===== config.mk =====
export PLATFORM = ihp-sg13g2
export DESIGN_NAME = mem_arbiter_flat
export DESIGN_NICKNAME = d
export VERILOG_FILES = /design/src/rtl/mem_arbiter_if.sv /design/src/rtl/mem_arbiter.sv /design/src/flat_wrapper.sv
export SDC_FILE = /design/constraint.sdc
export NUM_CORES = 1
export LEC_CHECK = 0
export ABC_AREA = 1
export BUFFER_PORTS_ARGS = -buffer_cell sg13g2_buf_1
export CORE_UTILIZATION = 51
export CTS_BUF_LIST = sg13g2_buf_8 sg13g2_buf_16
export DETAILED_ROUTE_END_ITERATION = 7
export PLACE_DENSITY = 0.82
export SYNTH_ARGS = -nofsm -noshare
export SYNTH_HDL_FRONTEND = slang
export SYNTH_SLANG_ARGS = --single-unit

===== constraint.sdc =====
create_clock -name I_clk -period 1.9 [get_ports I_clk]
set_input_delay 0.095 -clock I_clk [delete_from_list [all_inputs] [get_ports I_clk]]
set_output_delay 0.095 -clock I_clk [all_outputs]
set_load 0.005 [all_outputs]

===== src/rtl/mem_arbiter_if.sv =====
// Bus bundle between the two core requesters, the arbiter and the single-port memory.
// The arbiter connects through "slave"; the environment driving requests and memory uses "master".
interface mem_arbiter_if #(
    parameter int AW = 16,
    parameter int DW = 16
);
    logic          I_ifreq;
    logic [AW-1:0] I_ifaddr;
    logic          O_ifdone;
    logic [DW-1:0] O_ifdata;

    logic          I_dreq;
    logic          I_dwe;
    logic [AW-1:0] I_daddr;
    logic [DW-1:0] I_dwdata;
    logic          O_ddone;
    logic [DW-1:0] O_drdata;

    logic          O_err;
    logic          O_busy;

    logic          O_memreq;
    logic          O_memwe;
    logic [AW-1:0] O_memaddr;
    logic [DW-1:0] O_memwdata;
    logic          I_memack;
    logic [DW-1:0] I_memrdata;

    modport slave (
        input  I_ifreq, I_ifaddr,
        output O_ifdone, O_ifdata,
        input  I_dreq, I_dwe, I_daddr, I_dwdata,
        output O_ddone, O_drdata,
        output O_err, O_busy,
        output O_memreq, O_memwe, O_memaddr, O_memwdata,
        input  I_memack, I_memrdata
    );

    modport master (
        output I_ifreq, I_ifaddr,
        input  O_ifdone, O_ifdata,
        output I_dreq, I_dwe, I_daddr, I_dwdata,
        input  O_ddone, O_drdata,
        input  O_err, O_busy,
        input  O_memreq, O_memwe, O_memaddr, O_memwdata,
        output I_memack, I_memrdata
    );
endinterface


===== src/rtl/mem_arbiter.sv =====
// Round-robin arbiter sharing one single-port memory between instruction fetch and load/store,
// with one registered transaction in flight and a watchdog that aborts unacknowledged accesses.
module mem_arbiter #(
    parameter int AW      = 16,
    parameter int DW      = 16,
    parameter int TIMEOUT = 15
) (
    input  logic          I_clk,
    input  logic          I_reset,
    mem_arbiter_if.slave  bus
);

    typedef enum logic [1:0] {
        IDLE    = 2'd0,
        IF_BUSY = 2'd1,
        D_BUSY  = 2'd2,
        DONE    = 2'd3
    } state_t;

    state_t        r_state,      w_state_next;
    logic          r_last_data,  w_last_data_next;
    logic          r_done_data,  w_done_data_next;
    logic          r_store,      w_store_next;
    logic [7:0]    r_wait_cnt,   w_wait_cnt_next;
    logic          r_err,        w_err_next;
    logic          r_memreq,     w_memreq_next;
    logic          r_memwe,      w_memwe_next;
    logic [AW-1:0] r_memaddr,    w_memaddr_next;
    logic [DW-1:0] r_memwdata,   w_memwdata_next;
    logic [DW-1:0] r_ifdata,     w_ifdata_next;
    logic [DW-1:0] r_drdata,     w_drdata_next;

    logic          w_grant_data;
    logic          w_grant_if;
    logic [8:0]    w_wait_now;
    logic          w_timeout;
    logic          w_in_busy;

    // Data wins a contest unless it took the previous grant; a lone requester always wins.
    assign w_grant_data = bus.I_dreq && (!bus.I_ifreq || !r_last_data);
    assign w_grant_if   = bus.I_ifreq && !w_grant_data;

    // Cycles waited including the current one; the watchdog fires on the TIMEOUT-th unacked cycle.
    assign w_wait_now = {1'b0, r_wait_cnt} + 9'd1;
    assign w_in_busy  = (r_state == IF_BUSY) || (r_state == D_BUSY);
    assign w_timeout  = w_in_busy && !bus.I_memack && (w_wait_now == 9'(TIMEOUT));

    always_ff @(posedge I_clk or posedge I_reset) begin
        if (I_reset) begin
            r_state     <= IDLE;
            r_last_data <= 1'b0;
            r_done_data <= 1'b0;
            r_store     <= 1'b0;
            r_wait_cnt  <= '0;
            r_err       <= 1'b0;
            r_memreq    <= 1'b0;
            r_memwe     <= 1'b0;
            r_memaddr   <= '0;
            r_memwdata  <= '0;
            r_ifdata    <= '0;
            r_drdata    <= '0;
        end else begin
            r_state     <= w_state_next;
            r_last_data <= w_last_data_next;
            r_done_data <= w_done_data_next;
            r_store     <= w_store_next;
            r_wait_cnt  <= w_wait_cnt_next;
            r_err       <= w_err_next;
            r_memreq    <= w_memreq_next;
            r_memwe     <= w_memwe_next;
            r_memaddr   <= w_memaddr_next;
            r_memwdata  <= w_memwdata_next;
            r_ifdata    <= w_ifdata_next;
            r_drdata    <= w_drdata_next;
        end
    end

    always_comb begin
        w_state_next     = r_state;
        w_last_data_next = r_last_data;
        w_done_data_next = r_done_data;
        w_store_next     = r_store;
        w_wait_cnt_next  = r_wait_cnt;
        w_err_next       = r_err;
        w_memreq_next    = r_memreq;
        w_memwe_next     = r_memwe;
        w_memaddr_next   = r_memaddr;
        w_memwdata_next  = r_memwdata;
        w_ifdata_next    = r_ifdata;
        w_drdata_next    = r_drdata;

        unique case (r_state)
            IDLE: begin
                if (w_grant_data) begin
                    w_state_next     = D_BUSY;
                    w_last_data_next = 1'b1;
                    w_done_data_next = 1'b1;
                    w_store_next     = bus.I_dwe;
                    w_wait_cnt_next  = '0;
                    w_err_next       = 1'b0;
                    w_memreq_next    = 1'b1;
                    w_memwe_next     = bus.I_dwe;
                    w_memaddr_next   = bus.I_daddr;
                    w_memwdata_next  = bus.I_dwdata;
                end else if (w_grant_if) begin
                    w_state_next     = IF_BUSY;
                    w_last_data_next = 1'b0;
                    w_done_data_next = 1'b0;
                    w_store_next     = 1'b0;
                    w_wait_cnt_next  = '0;
                    w_err_next       = 1'b0;
                    w_memreq_next    = 1'b1;
                    w_memwe_next     = 1'b0;
                    w_memaddr_next   = bus.I_ifaddr;
                    w_memwdata_next  = '0;
                end
            end

            IF_BUSY, D_BUSY: begin
                if (bus.I_memack) begin
                    // Ack takes priority over a watchdog expiry in the same cycle.
                    w_state_next  = DONE;
                    w_memreq_next = 1'b0;
                    w_memwe_next  = 1'b0;
                    if (r_state == IF_BUSY) begin
                        w_ifdata_next = bus.I_memrdata;
                    end else if (!r_store) begin
                        w_drdata_next = bus.I_memrdata;
                    end
                end else if (w_timeout) begin
                    w_state_next  = DONE;
                    w_memreq_next = 1'b0;
                    w_memwe_next  = 1'b0;
                    w_err_next    = 1'b1;
                    if (r_state == IF_BUSY) begin
                        w_ifdata_next = '0;
                    end else if (!r_store) begin
                        w_drdata_next = '0;
                    end
                end else if (r_wait_cnt != 8'hFF) begin
                    w_wait_cnt_next = r_wait_cnt + 8'd1;
                end
            end

            DONE: begin
                w_state_next = IDLE;
            end

            default: begin
                w_state_next = IDLE;
            end
        endcase
    end

    assign bus.O_ifdone   = (r_state == DONE) && !r_done_data;
    assign bus.O_ddone    = (r_state == DONE) &&  r_done_data;
    assign bus.O_err      = (r_state == DONE) &&  r_err;
    assign bus.O_busy     = (r_state != IDLE);
    assign bus.O_ifdata   = r_ifdata;
    assign bus.O_drdata   = r_drdata;
    assign bus.O_memreq   = r_memreq;
    assign bus.O_memwe    = r_memwe;
    assign bus.O_memaddr  = r_memaddr;
    assign bus.O_memwdata = r_memwdata;

endmodule


===== src/flat_wrapper.sv =====
// flat-port wrapper written by rule: the top's interface ports become plain ports
module mem_arbiter_flat 
#(
    parameter int AW      = 16,
    parameter int DW      = 16,
    parameter int TIMEOUT = 15
)
  (I_clk, I_reset, bus_I_ifreq, bus_I_ifaddr, bus_O_ifdone, bus_O_ifdata, bus_I_dreq, bus_I_dwe, bus_I_daddr, bus_I_dwdata, bus_O_ddone, bus_O_drdata, bus_O_err, bus_O_busy, bus_O_memreq, bus_O_memwe, bus_O_memaddr, bus_O_memwdata, bus_I_memack, bus_I_memrdata);
  mem_arbiter_if #(.AW(AW), .DW(DW)) bus_i ();
  input  logic I_clk;
  input  logic I_reset;
  input wire logic [$bits(bus_i.I_ifreq)-1:0] bus_I_ifreq;
  input wire logic [$bits(bus_i.I_ifaddr)-1:0] bus_I_ifaddr;
  output wire logic [$bits(bus_i.O_ifdone)-1:0] bus_O_ifdone;
  output wire logic [$bits(bus_i.O_ifdata)-1:0] bus_O_ifdata;
  input wire logic [$bits(bus_i.I_dreq)-1:0] bus_I_dreq;
  input wire logic [$bits(bus_i.I_dwe)-1:0] bus_I_dwe;
  input wire logic [$bits(bus_i.I_daddr)-1:0] bus_I_daddr;
  input wire logic [$bits(bus_i.I_dwdata)-1:0] bus_I_dwdata;
  output wire logic [$bits(bus_i.O_ddone)-1:0] bus_O_ddone;
  output wire logic [$bits(bus_i.O_drdata)-1:0] bus_O_drdata;
  output wire logic [$bits(bus_i.O_err)-1:0] bus_O_err;
  output wire logic [$bits(bus_i.O_busy)-1:0] bus_O_busy;
  output wire logic [$bits(bus_i.O_memreq)-1:0] bus_O_memreq;
  output wire logic [$bits(bus_i.O_memwe)-1:0] bus_O_memwe;
  output wire logic [$bits(bus_i.O_memaddr)-1:0] bus_O_memaddr;
  output wire logic [$bits(bus_i.O_memwdata)-1:0] bus_O_memwdata;
  input wire logic [$bits(bus_i.I_memack)-1:0] bus_I_memack;
  input wire logic [$bits(bus_i.I_memrdata)-1:0] bus_I_memrdata;
  assign bus_i.I_ifreq = bus_I_ifreq;
  assign bus_i.I_ifaddr = bus_I_ifaddr;
  assign bus_O_ifdone = bus_i.O_ifdone;
  assign bus_O_ifdata = bus_i.O_ifdata;
  assign bus_i.I_dreq = bus_I_dreq;
  assign bus_i.I_dwe = bus_I_dwe;
  assign bus_i.I_daddr = bus_I_daddr;
  assign bus_i.I_dwdata = bus_I_dwdata;
  assign bus_O_ddone = bus_i.O_ddone;
  assign bus_O_drdata = bus_i.O_drdata;
  assign bus_O_err = bus_i.O_err;
  assign bus_O_busy = bus_i.O_busy;
  assign bus_O_memreq = bus_i.O_memreq;
  assign bus_O_memwe = bus_i.O_memwe;
  assign bus_O_memaddr = bus_i.O_memaddr;
  assign bus_O_memwdata = bus_i.O_memwdata;
  assign bus_i.I_memack = bus_I_memack;
  assign bus_i.I_memrdata = bus_I_memrdata;
  mem_arbiter #(.AW(AW), .DW(DW), .TIMEOUT(TIMEOUT)) u_core (.I_clk(I_clk), .I_reset(I_reset), .bus(bus_i));
endmodule

Word level (Yosys, flattened, before mapping) --
Cells that the tools add are included.
Storage, ports and cells: bits in registers 79, input port bits 70, word-level logic and storage cells 90, output and inout port bits 70
Operators by class: reduce and logical (&&, ||, !) cells 26, add/sub/neg operators 2, muxes and demuxes 38, eq/ne operators 11, bitwise operators 2
Operator list (count):
- 2-to-1 mux 16 bit | 14
- 2-to-1 mux 8 bit | 5
- case mux 8 bit (2 select lines) | 1
- 2-to-1 mux 1 bit | 10
- adder 8 x 1 -> 9 bit (second input constant) | 1
- equality test 9 x 4 -> 1 bit (second input constant) | 1
- adder 8 x 1 -> 8 bit (second input constant) | 1
- 2-to-1 mux 2 bit | 4
- inequality test 8 bit (second input constant) | 1
- AND reduction 4 bit | 2
- nonzero test 2 bit | 4
- logical AND 1 bit | 7
- case mux 1 bit (2 select lines) | 3
- case mux 2 bit (3 select lines) | 1
- AND reduction 3 bit | 2
- AND reduction 5 bit | 1
- equality test 2 bit (second input constant) | 2
- zero test 1 bit | 4
- inequality test 2 x 1 -> 1 bit (second input constant) | 2
- inequality test 2 bit (second input constant) | 2
- AND reduction 2 bit | 2
- inequality test 3 x 1 -> 1 bit (second input constant) | 1
- inequality test 3 x 2 -> 1 bit (second input constant) | 1
- equality test 2 x 1 -> 1 bit (second input constant) | 1
- other kinds (4) | 6

Depth between registers and ports, before layout --
Gate-level depths: netlist (run 1).
depth in word-level cells 8, gate-level depth with buffers 14, mapped depth without buffers 12

Worst setup path before layout (run 1) --
Ideal clock, no wire load.
path type register -> register, from reg u_core.r_wait_cnt[1], to reg u_core.r_drdata[10] (netlist: u_core.bus.O_drdata[10]), required time 1.782 ns, buffers on the path 2, clock period less this slack 1.236 ns, arrival 1.117 ns, path slack 0.664 ns, library setup time 0.118 ns, cell stages (with the launch flop) 12, cells stage by stage dfrbpq_1 -> nand3_1 -> nor3_2 -> nand4_1 -> nand2_1 -> nand2_2 -> nand2_2 -> nand3_1 -> buf_4 -> buf_16 -> nand2_2 -> nand2_2
On the way: word-level cells in the longest chain between the ends 5
RTL lines:
- start: declaration | RTL line mem_arbiter.sv:24 | logic [7:0] r_wait_cnt, w_wait_cnt_next;
- start signal: assignment | RTL line mem_arbiter.sv:67 | r_wait_cnt <= w_wait_cnt_next;
- adder 8 x 1 -> 9 bit | RTL line mem_arbiter.sv:44 | assign w_wait_now = {1'b0, r_wait_cnt} + 9'd1;
- equality test 9 x 4 -> 1 bit | RTL line mem_arbiter.sv:46 | assign w_timeout = w_in_busy && !bus.I_memack && (w_wait_now == 9'(TIMEOUT));
- logical AND 1 bit | RTL line mem_arbiter.sv:46
- nonzero test 2 bit (no source line)
- AND reduction 4 bit (no source line)
- end signal: assignment | RTL line mem_arbiter.sv:74 | r_drdata <= w_drdata_next;
- end: declaration | RTL line mem_arbiter.sv:31 | logic [DW-1:0] r_drdata, w_drdata_next;
No other way between the ends. A chain may end at the register's enable or synchronous reset.

Worst setup path after layout (run 1) --
from reg u_core.r_last_data, to reg u_core.r_memaddr[0] (netlist: u_core.bus.O_memaddr[0])
On the way: word-level cells in the longest chain between the ends 7, elaborated cells on any way between the ends 8, those cells by class 1 x mux; 7 x reduce/logical
RTL lines:
- start: declaration | RTL line mem_arbiter.sv:21 | logic r_last_data, w_last_data_next;
- start signal: assignment | RTL line mem_arbiter.sv:64 | r_last_data <= w_last_data_next;
- zero test 1 bit *
- logical OR 1 bit * | RTL line mem_arbiter.sv:40 | assign w_grant_data = bus.I_dreq && (!bus.I_ifreq || !r_last_data);
- logical AND 1 bit * | RTL line mem_arbiter.sv:40
- zero test 1 bit | RTL line mem_arbiter.sv:41 | assign w_grant_if = bus.I_ifreq && !w_grant_data;
- logical AND 1 bit | RTL line mem_arbiter.sv:41
- nonzero test 2 bit (no source line)
- AND reduction 2 bit (no source line)
- end signal: assignment | RTL line mem_arbiter.sv:71 | r_memaddr <= w_memaddr_next;
- end: declaration | RTL line mem_arbiter.sv:28 | logic [AW-1:0] r_memaddr, w_memaddr_next;
Mark *: on every way between the ends. The rest lies on a longest branch, timed or not.

==> flow_metrics.tcl, run 1 <==
set metrics [dict create \
    status "complete, but fails checks" \
    failed_checks "fanout limit" \
    hp-class "in -> reg" \
    min_path_cells 3 \
    finalSetupTns_ns 0 \
    min_to "u_core.bus.O_ifdata[0]" \
    r2r-start "u_core.r_last_data" \
    place.gp.congestion 0.592 \
    cts_buffer_depth 2 \
    synthSimpleGateAreaFrac_pct 23.1 \
    rsz0062_at_grt "no" \
    io_pins 140 \
    wl_metal4_um 1110 \
    grt_use_metal2_pct 27.1 \
    place_inst 573 \
    clock_sinks 79 \
    crit_type "reg -> reg" \
    grt_max_degree 17 \
    ir_drop_mv 12.9 \
    hpwl_um 11400 \
    setup_slack_ns 0.144 \
    vias 3841 \
    insertion_delay_ns 0.29 \
    grt_overflow 0 \
    layout_commonest_cell "buf_1" \
    clk_pin_slew_ns 0.03 \
    synthMuxAreaShare_pct 0 \
    r2r_setup_slack_ns 0.14 \
    final_cell_mix "183 x buf_1, 104 x nand2_1, 79 x dfrbpq_1" \
    vias_per_cell 6.02 \
    power_mw 6.94 \
    n_antenna_cell 0 \
    synthFlopType "dfrbpq_1" \
    final_cells 638 \
    slew_violations 0 \
    power.density_mw_per_mm2 748 \
    syn-cell-area_sq_mm 0.00664 \
    cp_data_required_time_ns 2.07 \
    routedWlPerCell_um 27.6 \
    gr-usage-metal3_pct 17.2 \
    cts_buffers 17 \
    reg2reg_to "u_core.bus.O_memaddr[0]" \
    wl_metal3_um 8150 \
    drv_fanout 1 \
    grtUsageTotal_pct 10.9 \
    detailedPlace.worstSlack_ns 0.350 \
    ys_seq_elements 79 \
    cp_max_fo 8 \
    tritoncts "built" \
    finalHoldViolations 0 \
    maxCapViolations 0 \
    drt_iter0_drc 322 \
    p_leak_nw 295 \
    grt_pass1_vias 3847 \
    whs_ns 0.0138 \
    synth_comb_area_leader "simple AND/OR/NAND/NOR gates" \
    max_freq_mhz 569 \
    die_w_um 149 \
    drc_errors 0 \
    start_kind "register" \
    critPathArrivalTime_ns 1.93 \
    design.core.area_sq_mm 0.0125 \
    wl_um 17600 \
    h-tree-depth 4 \
    syn_nets 480 \
    yosys_warnings 1 \
    netlist_instances 410 \
    synth_compound_area_share_pct 11.1 \
    grt_pass1_wl_um 27000 \
    yosysSeqAreaShare_pct 58.3 \
    num_rows 29 \
    area_delta_synth_final_pct 39.8 \
    n_tap_cell 0 \
    fin_crit_ns 1.76 \
    antenna_found_initial 0 \
    die_y_um 149 \
    drive_gt1_share_pct 7.68 \
    min_period_over_period_pct 92.4 \
    finalSetupViolations 0 \
    synth_xor_area_share_pct 0 \
    layout.nets 709 \
    syn_avg_cell_area_sq_um 16.2 \
    end_kind "register" \
    antenna_left 0 \
    skew_ns 0.00769 \
    hold_start "bus_I_memrdata[0]" \
    top_usage_layer "Metal2" \
    tightest_slew_ns 0.234 \
    synth.distinct_cells 20 \
    io_buffers 139 \
    drt-metal2-wl_um 8370 \
    slew_headroom_pct 90.7 \
    initial_core_util_pct 53.2 \
    die_area_sq_mm 0.0222 \
    gr-usage-metal4_pct 0.559 \
    dr.pass1.iters 5 \
    postCtsSetupRepairBufs 0 \
    r2r_cells 8 \
    cts_root_buf "buf_8" \
]
registers in the layout, summed over array words and instances, names as in the netlist:
register               flops
u_core.r_store             1
u_core.bus.O_memwdata     16
u_core.bus.O_memreq        1
u_core.bus.O_drdata       16
u_core.r_last_data         1
u_core.r_state             2
u_core.bus.O_memwe         1
u_core.bus.O_ifdata       16
u_core.bus.O_memaddr      16
u_core.r_err               1
u_core.r_wait_cnt          8
timing repair:
action	CTS	global route
hold buffers	45	2
setup endpoints to repair	0	2
endpoints found under the hold margin	48	2
gates resized for setup	0	2
routing by layer:
layer | vias to the layer above | part of all wire [%]
Metal5 | - | 0.045
Metal4 | 3 | 6.3
Metal3 | 219 | 46
Metal2 | 1761 | 47
Metal1 | 1858 | -
worst max path at each step:
stage                          from  cells after the start                       to
6_report         u_core.r_last_data                      8  u_core.bus.O_memaddr[0]
5_1_grt           u_core.r_state[1]                      9  u_core.bus.O_memaddr[0]
4_1_cts           u_core.r_state[1]                      9  u_core.bus.O_memaddr[8]
3_5_place_dp   u_core.r_wait_cnt[1]                     10   u_core.bus.O_drdata[3]
3_3_place_gp   u_core.r_wait_cnt[1]                     10   u_core.bus.O_drdata[8]
2_1_floorplan               I_reset                      1   u_core.bus.O_drdata[0]
power breakdown:
| group | internal (mW) | switching (mW) |
|---|---|---|
| logic | 0.659 | 0.964 |
| clock network | 1.26 | 0.521 |
| registers | 3.25 | 0.291 |
| total | 5.17 | 1.78 |
cell usage after synthesis, types with 2 or more instances:
library cell,n,area [sq um]
nand2_1,104,755
dfrbpq_1,79,3870
inv_1,50,272
o21ai_1,42,381
nand2_2,26,283
a21oi_1,20,181
nand4_1,18,196
a22oi_1,16,174
nand3_1,14,127
buf_1,12,87.1
nor2_1,11,79.8
buf_2,4,36.3
buf_4,3,43.5
nand2b_1,3,27.2
inv_2,2,14.5
nor3_2,2,32.7
kinds of logic (layout without fill, tap and decap cells):
group | after synthesis | after routing
and+or+nand+nor | 181 | 181
DFF | 79 | 79
AOI/OAI and AO/OA | 78 | 78
buffers and inverters | 72 | 300
critical path: stages (launching register included):
cell and delay (ns):
dfrbpq_1 0.19, nand2_1 0.05, nand2_1 0.19, inv_1 0.24, buf_1 0.16, buf_1 0.18
nand2_1 0.13, a22oi_1 0.11, dlygate4sd3_1 0.39
area by class of cell:
cell class	instances	area, sq um
flip-flops and latches	79	3870
clock inverters	1	5.44
repair buffers	230	2100
multi-input cells	259	2270
fillers	441	3190
inverters	52	288
clock buffers	17	749
stage by stage:
step / util, % / instance area, sq um
global placement: 62.2 / 7750
CTS: 74.1 / 9240
finish: 74.4 / 9280
detailed placement: 62.2 / 7750
global route: 74.4 / 9280
floorplan: - / 6640
(Power assumes the default switching activity.)
==> run 2, diff against run 1 <==
--- a/config.mk
+++ b/config.mk
@@ -7,6 +7,7 @@
 export LEC_CHECK = 0
 export ABC_AREA = 1
 export BUFFER_PORTS_ARGS = -buffer_cell sg13g2_buf_1
+export CORE_MARGIN = 17
 export CORE_UTILIZATION = 51
 export CTS_BUF_LIST = sg13g2_buf_8 sg13g2_buf_16
 export DETAILED_ROUTE_END_ITERATION = 7
==> run 2 against run 1 <==
Against the previous run: the flow still finishes with violations (fanout limit); total power up 0.37%; clock-buffer cell count stayed put; critical path depth grew 2; design area rose by 0.39%; final cell count grew 0.47%; wire length is 6.7% lower; setup slack gained 0.052 ns; critical path type unchanged; critical endpoint is now u_core.bus.O_memaddr[4]; largest cell class unchanged.
==> flow_metrics.tcl, run 2 (synthesis results as in run 1) <==
set metrics [dict create \
    skew_ns 0.00519 \
    end_kind "register" \
    failed_checks "fanout limit" \
    dr.pass1.iters 5 \
    die_w_um 148 \
    design.core.area_sq_mm 0.0125 \
    h-tree-depth 4 \
    drive_gt1_share_pct 7.96 \
    area_delta_synth_final_pct 40.4 \
    layout_commonest_cell "buf_1" \
    cts_buffer_depth 2 \
    cp_num_buf_inv 6 \
    maxCapViolations 0 \
    critPathArrivalTime_ns 1.87 \
    hpwl_um 11600 \
    finalSetupTns_ns 0 \
    n_antenna_cell 0 \
    place.gp.congestion 0.613 \
    r2r-start "u_core.r_state[0]" \
    grt_use_metal2_pct 25.7 \
    drt_iter0_drc 262 \
    final_cells 641 \
    tritoncts "built" \
    grtUsageTotal_pct 10.4 \
    finalHoldViolations 0 \
    crit_family "buffers and inverters" \
    reg2reg_to "u_core.bus.O_memaddr[4]" \
    min_to "u_core.bus.O_ifdata[14]" \
    r2r_cells 10 \
    critPathSlowestCell "dlygate4sd3_1" \
    io_buffers 139 \
    finalSetupViolations 0 \
    ir_drop_mv 7.95 \
    power.density_mw_per_mm2 748 \
    vias_per_cell 5.81 \
    drv_fanout 1 \
    cp_slowest_stage_delay_ns 0.39 \
    max_freq_mhz 587 \
    antenna_left 0 \
    fin_crit_ns 1.70 \
    gr-usage-metal4_pct 0.398 \
    rsz0062_at_grt "no" \
    place_inst 575 \
    grt_overflow 0 \
    fin_area_sq_mm 0.00932 \
    min_path_cells 3 \
    cts_buffers 17 \
    detailedPlace.worstSlack_ns 0.304 \
    cts_root_buf "buf_8" \
    grt_pass1_wl_um 25600 \
    hold_start "bus_I_memrdata[14]" \
    clk_pin_slew_ns 0.03 \
    routedWlPerCell_um 25.7 \
    start_kind "register" \
    gr-usage-metal3_pct 16.6 \
    die_area_sq_mm 0.0219 \
    p_leak_nw 287 \
    status "complete, but fails checks" \
    n_tap_cell 0 \
    whs_ns 0.00227 \
    wl_um 16500 \
    io_pins 140 \
    place_area_sq_mm 0.00777 \
    postCtsSetupRepairBufs 0 \
    setup_slack_ns 0.196 \
    die_y_um 148 \
    grt_max_degree 17 \
    hp-class "in -> reg" \
    insertion_delay_ns 0.29 \
    slew_headroom_pct 87.3 \
    antenna_found_initial 0 \
    cp_max_fo 8 \
    power_mw 6.97 \
    top_usage_layer "Metal2" \
    r2r_setup_slack_ns 0.20 \
    tightest_slew_ns 0.318 \
    vias 3725 \
    fin_util_pct 74.7 \
    layout.nets 712 \
    clock_sinks 79 \
    initial_core_util_pct 53.2 \
    drc_errors 0 \
    crit_type "reg -> reg" \
    min_period_over_period_pct 89.7 \
    grt_pass1_vias 3792 \
    slew_violations 0 \
    num_rows 29 \
    crit_chain "nor2_2 > inv_1 > nor2_2 > inv_1 > buf_1 > buf_2 > buf_1 > a21oi_1 > a22oi_1 > dlygate4sd3_1" \
    cp_data_required_time_ns 2.07 \
    final_cell_mix "183 x buf_1, 104 x nand2_1, 79 x dfrbpq_1" \
]
==> run 2: layout make-up <==
class                   count  area [sq um]
fillers                   471          3150
repair buffers            233          2130
clock inverters             1          5.44
clock buffers              17           749
flip-flops and latches     79          3870
inverters                  52           287
multi-input cells         259          2280
==> run 2: worst max-delay path by stage <==
stage / startpoint / end / slack, ns / cells after the start
after floorplan: I_reset / u_core.bus.O_drdata[0] / 0.23 / 1
after CTS: u_core.r_state[0] / u_core.bus.O_memaddr[1] / 0.12 / 10
final: u_core.r_state[0] / u_core.bus.O_memaddr[4] / 0.20 / 10
after global routing: u_core.r_state[1] / u_core.bus.O_memaddr[4] / 0.06 / 10
after global placement: u_core.r_wait_cnt[1] / u_core.bus.O_drdata[0] / 0.39 / 10
after detailed placement: u_core.r_wait_cnt[1] / u_core.bus.O_drdata[2] / 0.30 / 10
==> run 2: power breakdown <==
group	internal, mW	switching (mW)	total, mW
registers	3.25	0.277	3.53
logic	0.718	0.944	1.66
clock network	1.26	0.522	1.78
total	5.23	1.74	6.97
==> run 2: metal layers <==
layer   wire [um]  vias to the layer above
Metal5         39                        -
Metal4        811                        9
Metal3       7550                      148
Metal2       8050                     1706
Metal1          -                     1862
==> run 2: worst reg2reg max path, delay by kind of cell (launching register included) <==
| kind | cells | stage delay [ns] |
|---|---|---|
| AOI/OAI and AO/OA | 2 | 0.20 |
| buffers and inverters | 6 | 0.97 |
| DFF | 1 | 0.20 |
| and+or+nand+nor | 2 | 0.21 |
==> run 2: repair_timing <==
action | in CTS | in global routing
gates resized for setup | 0 | 3
endpoints found under the hold margin | 41 | 1
endpoints found under the setup margin | 0 | 5
hold buffers | 47 | 1
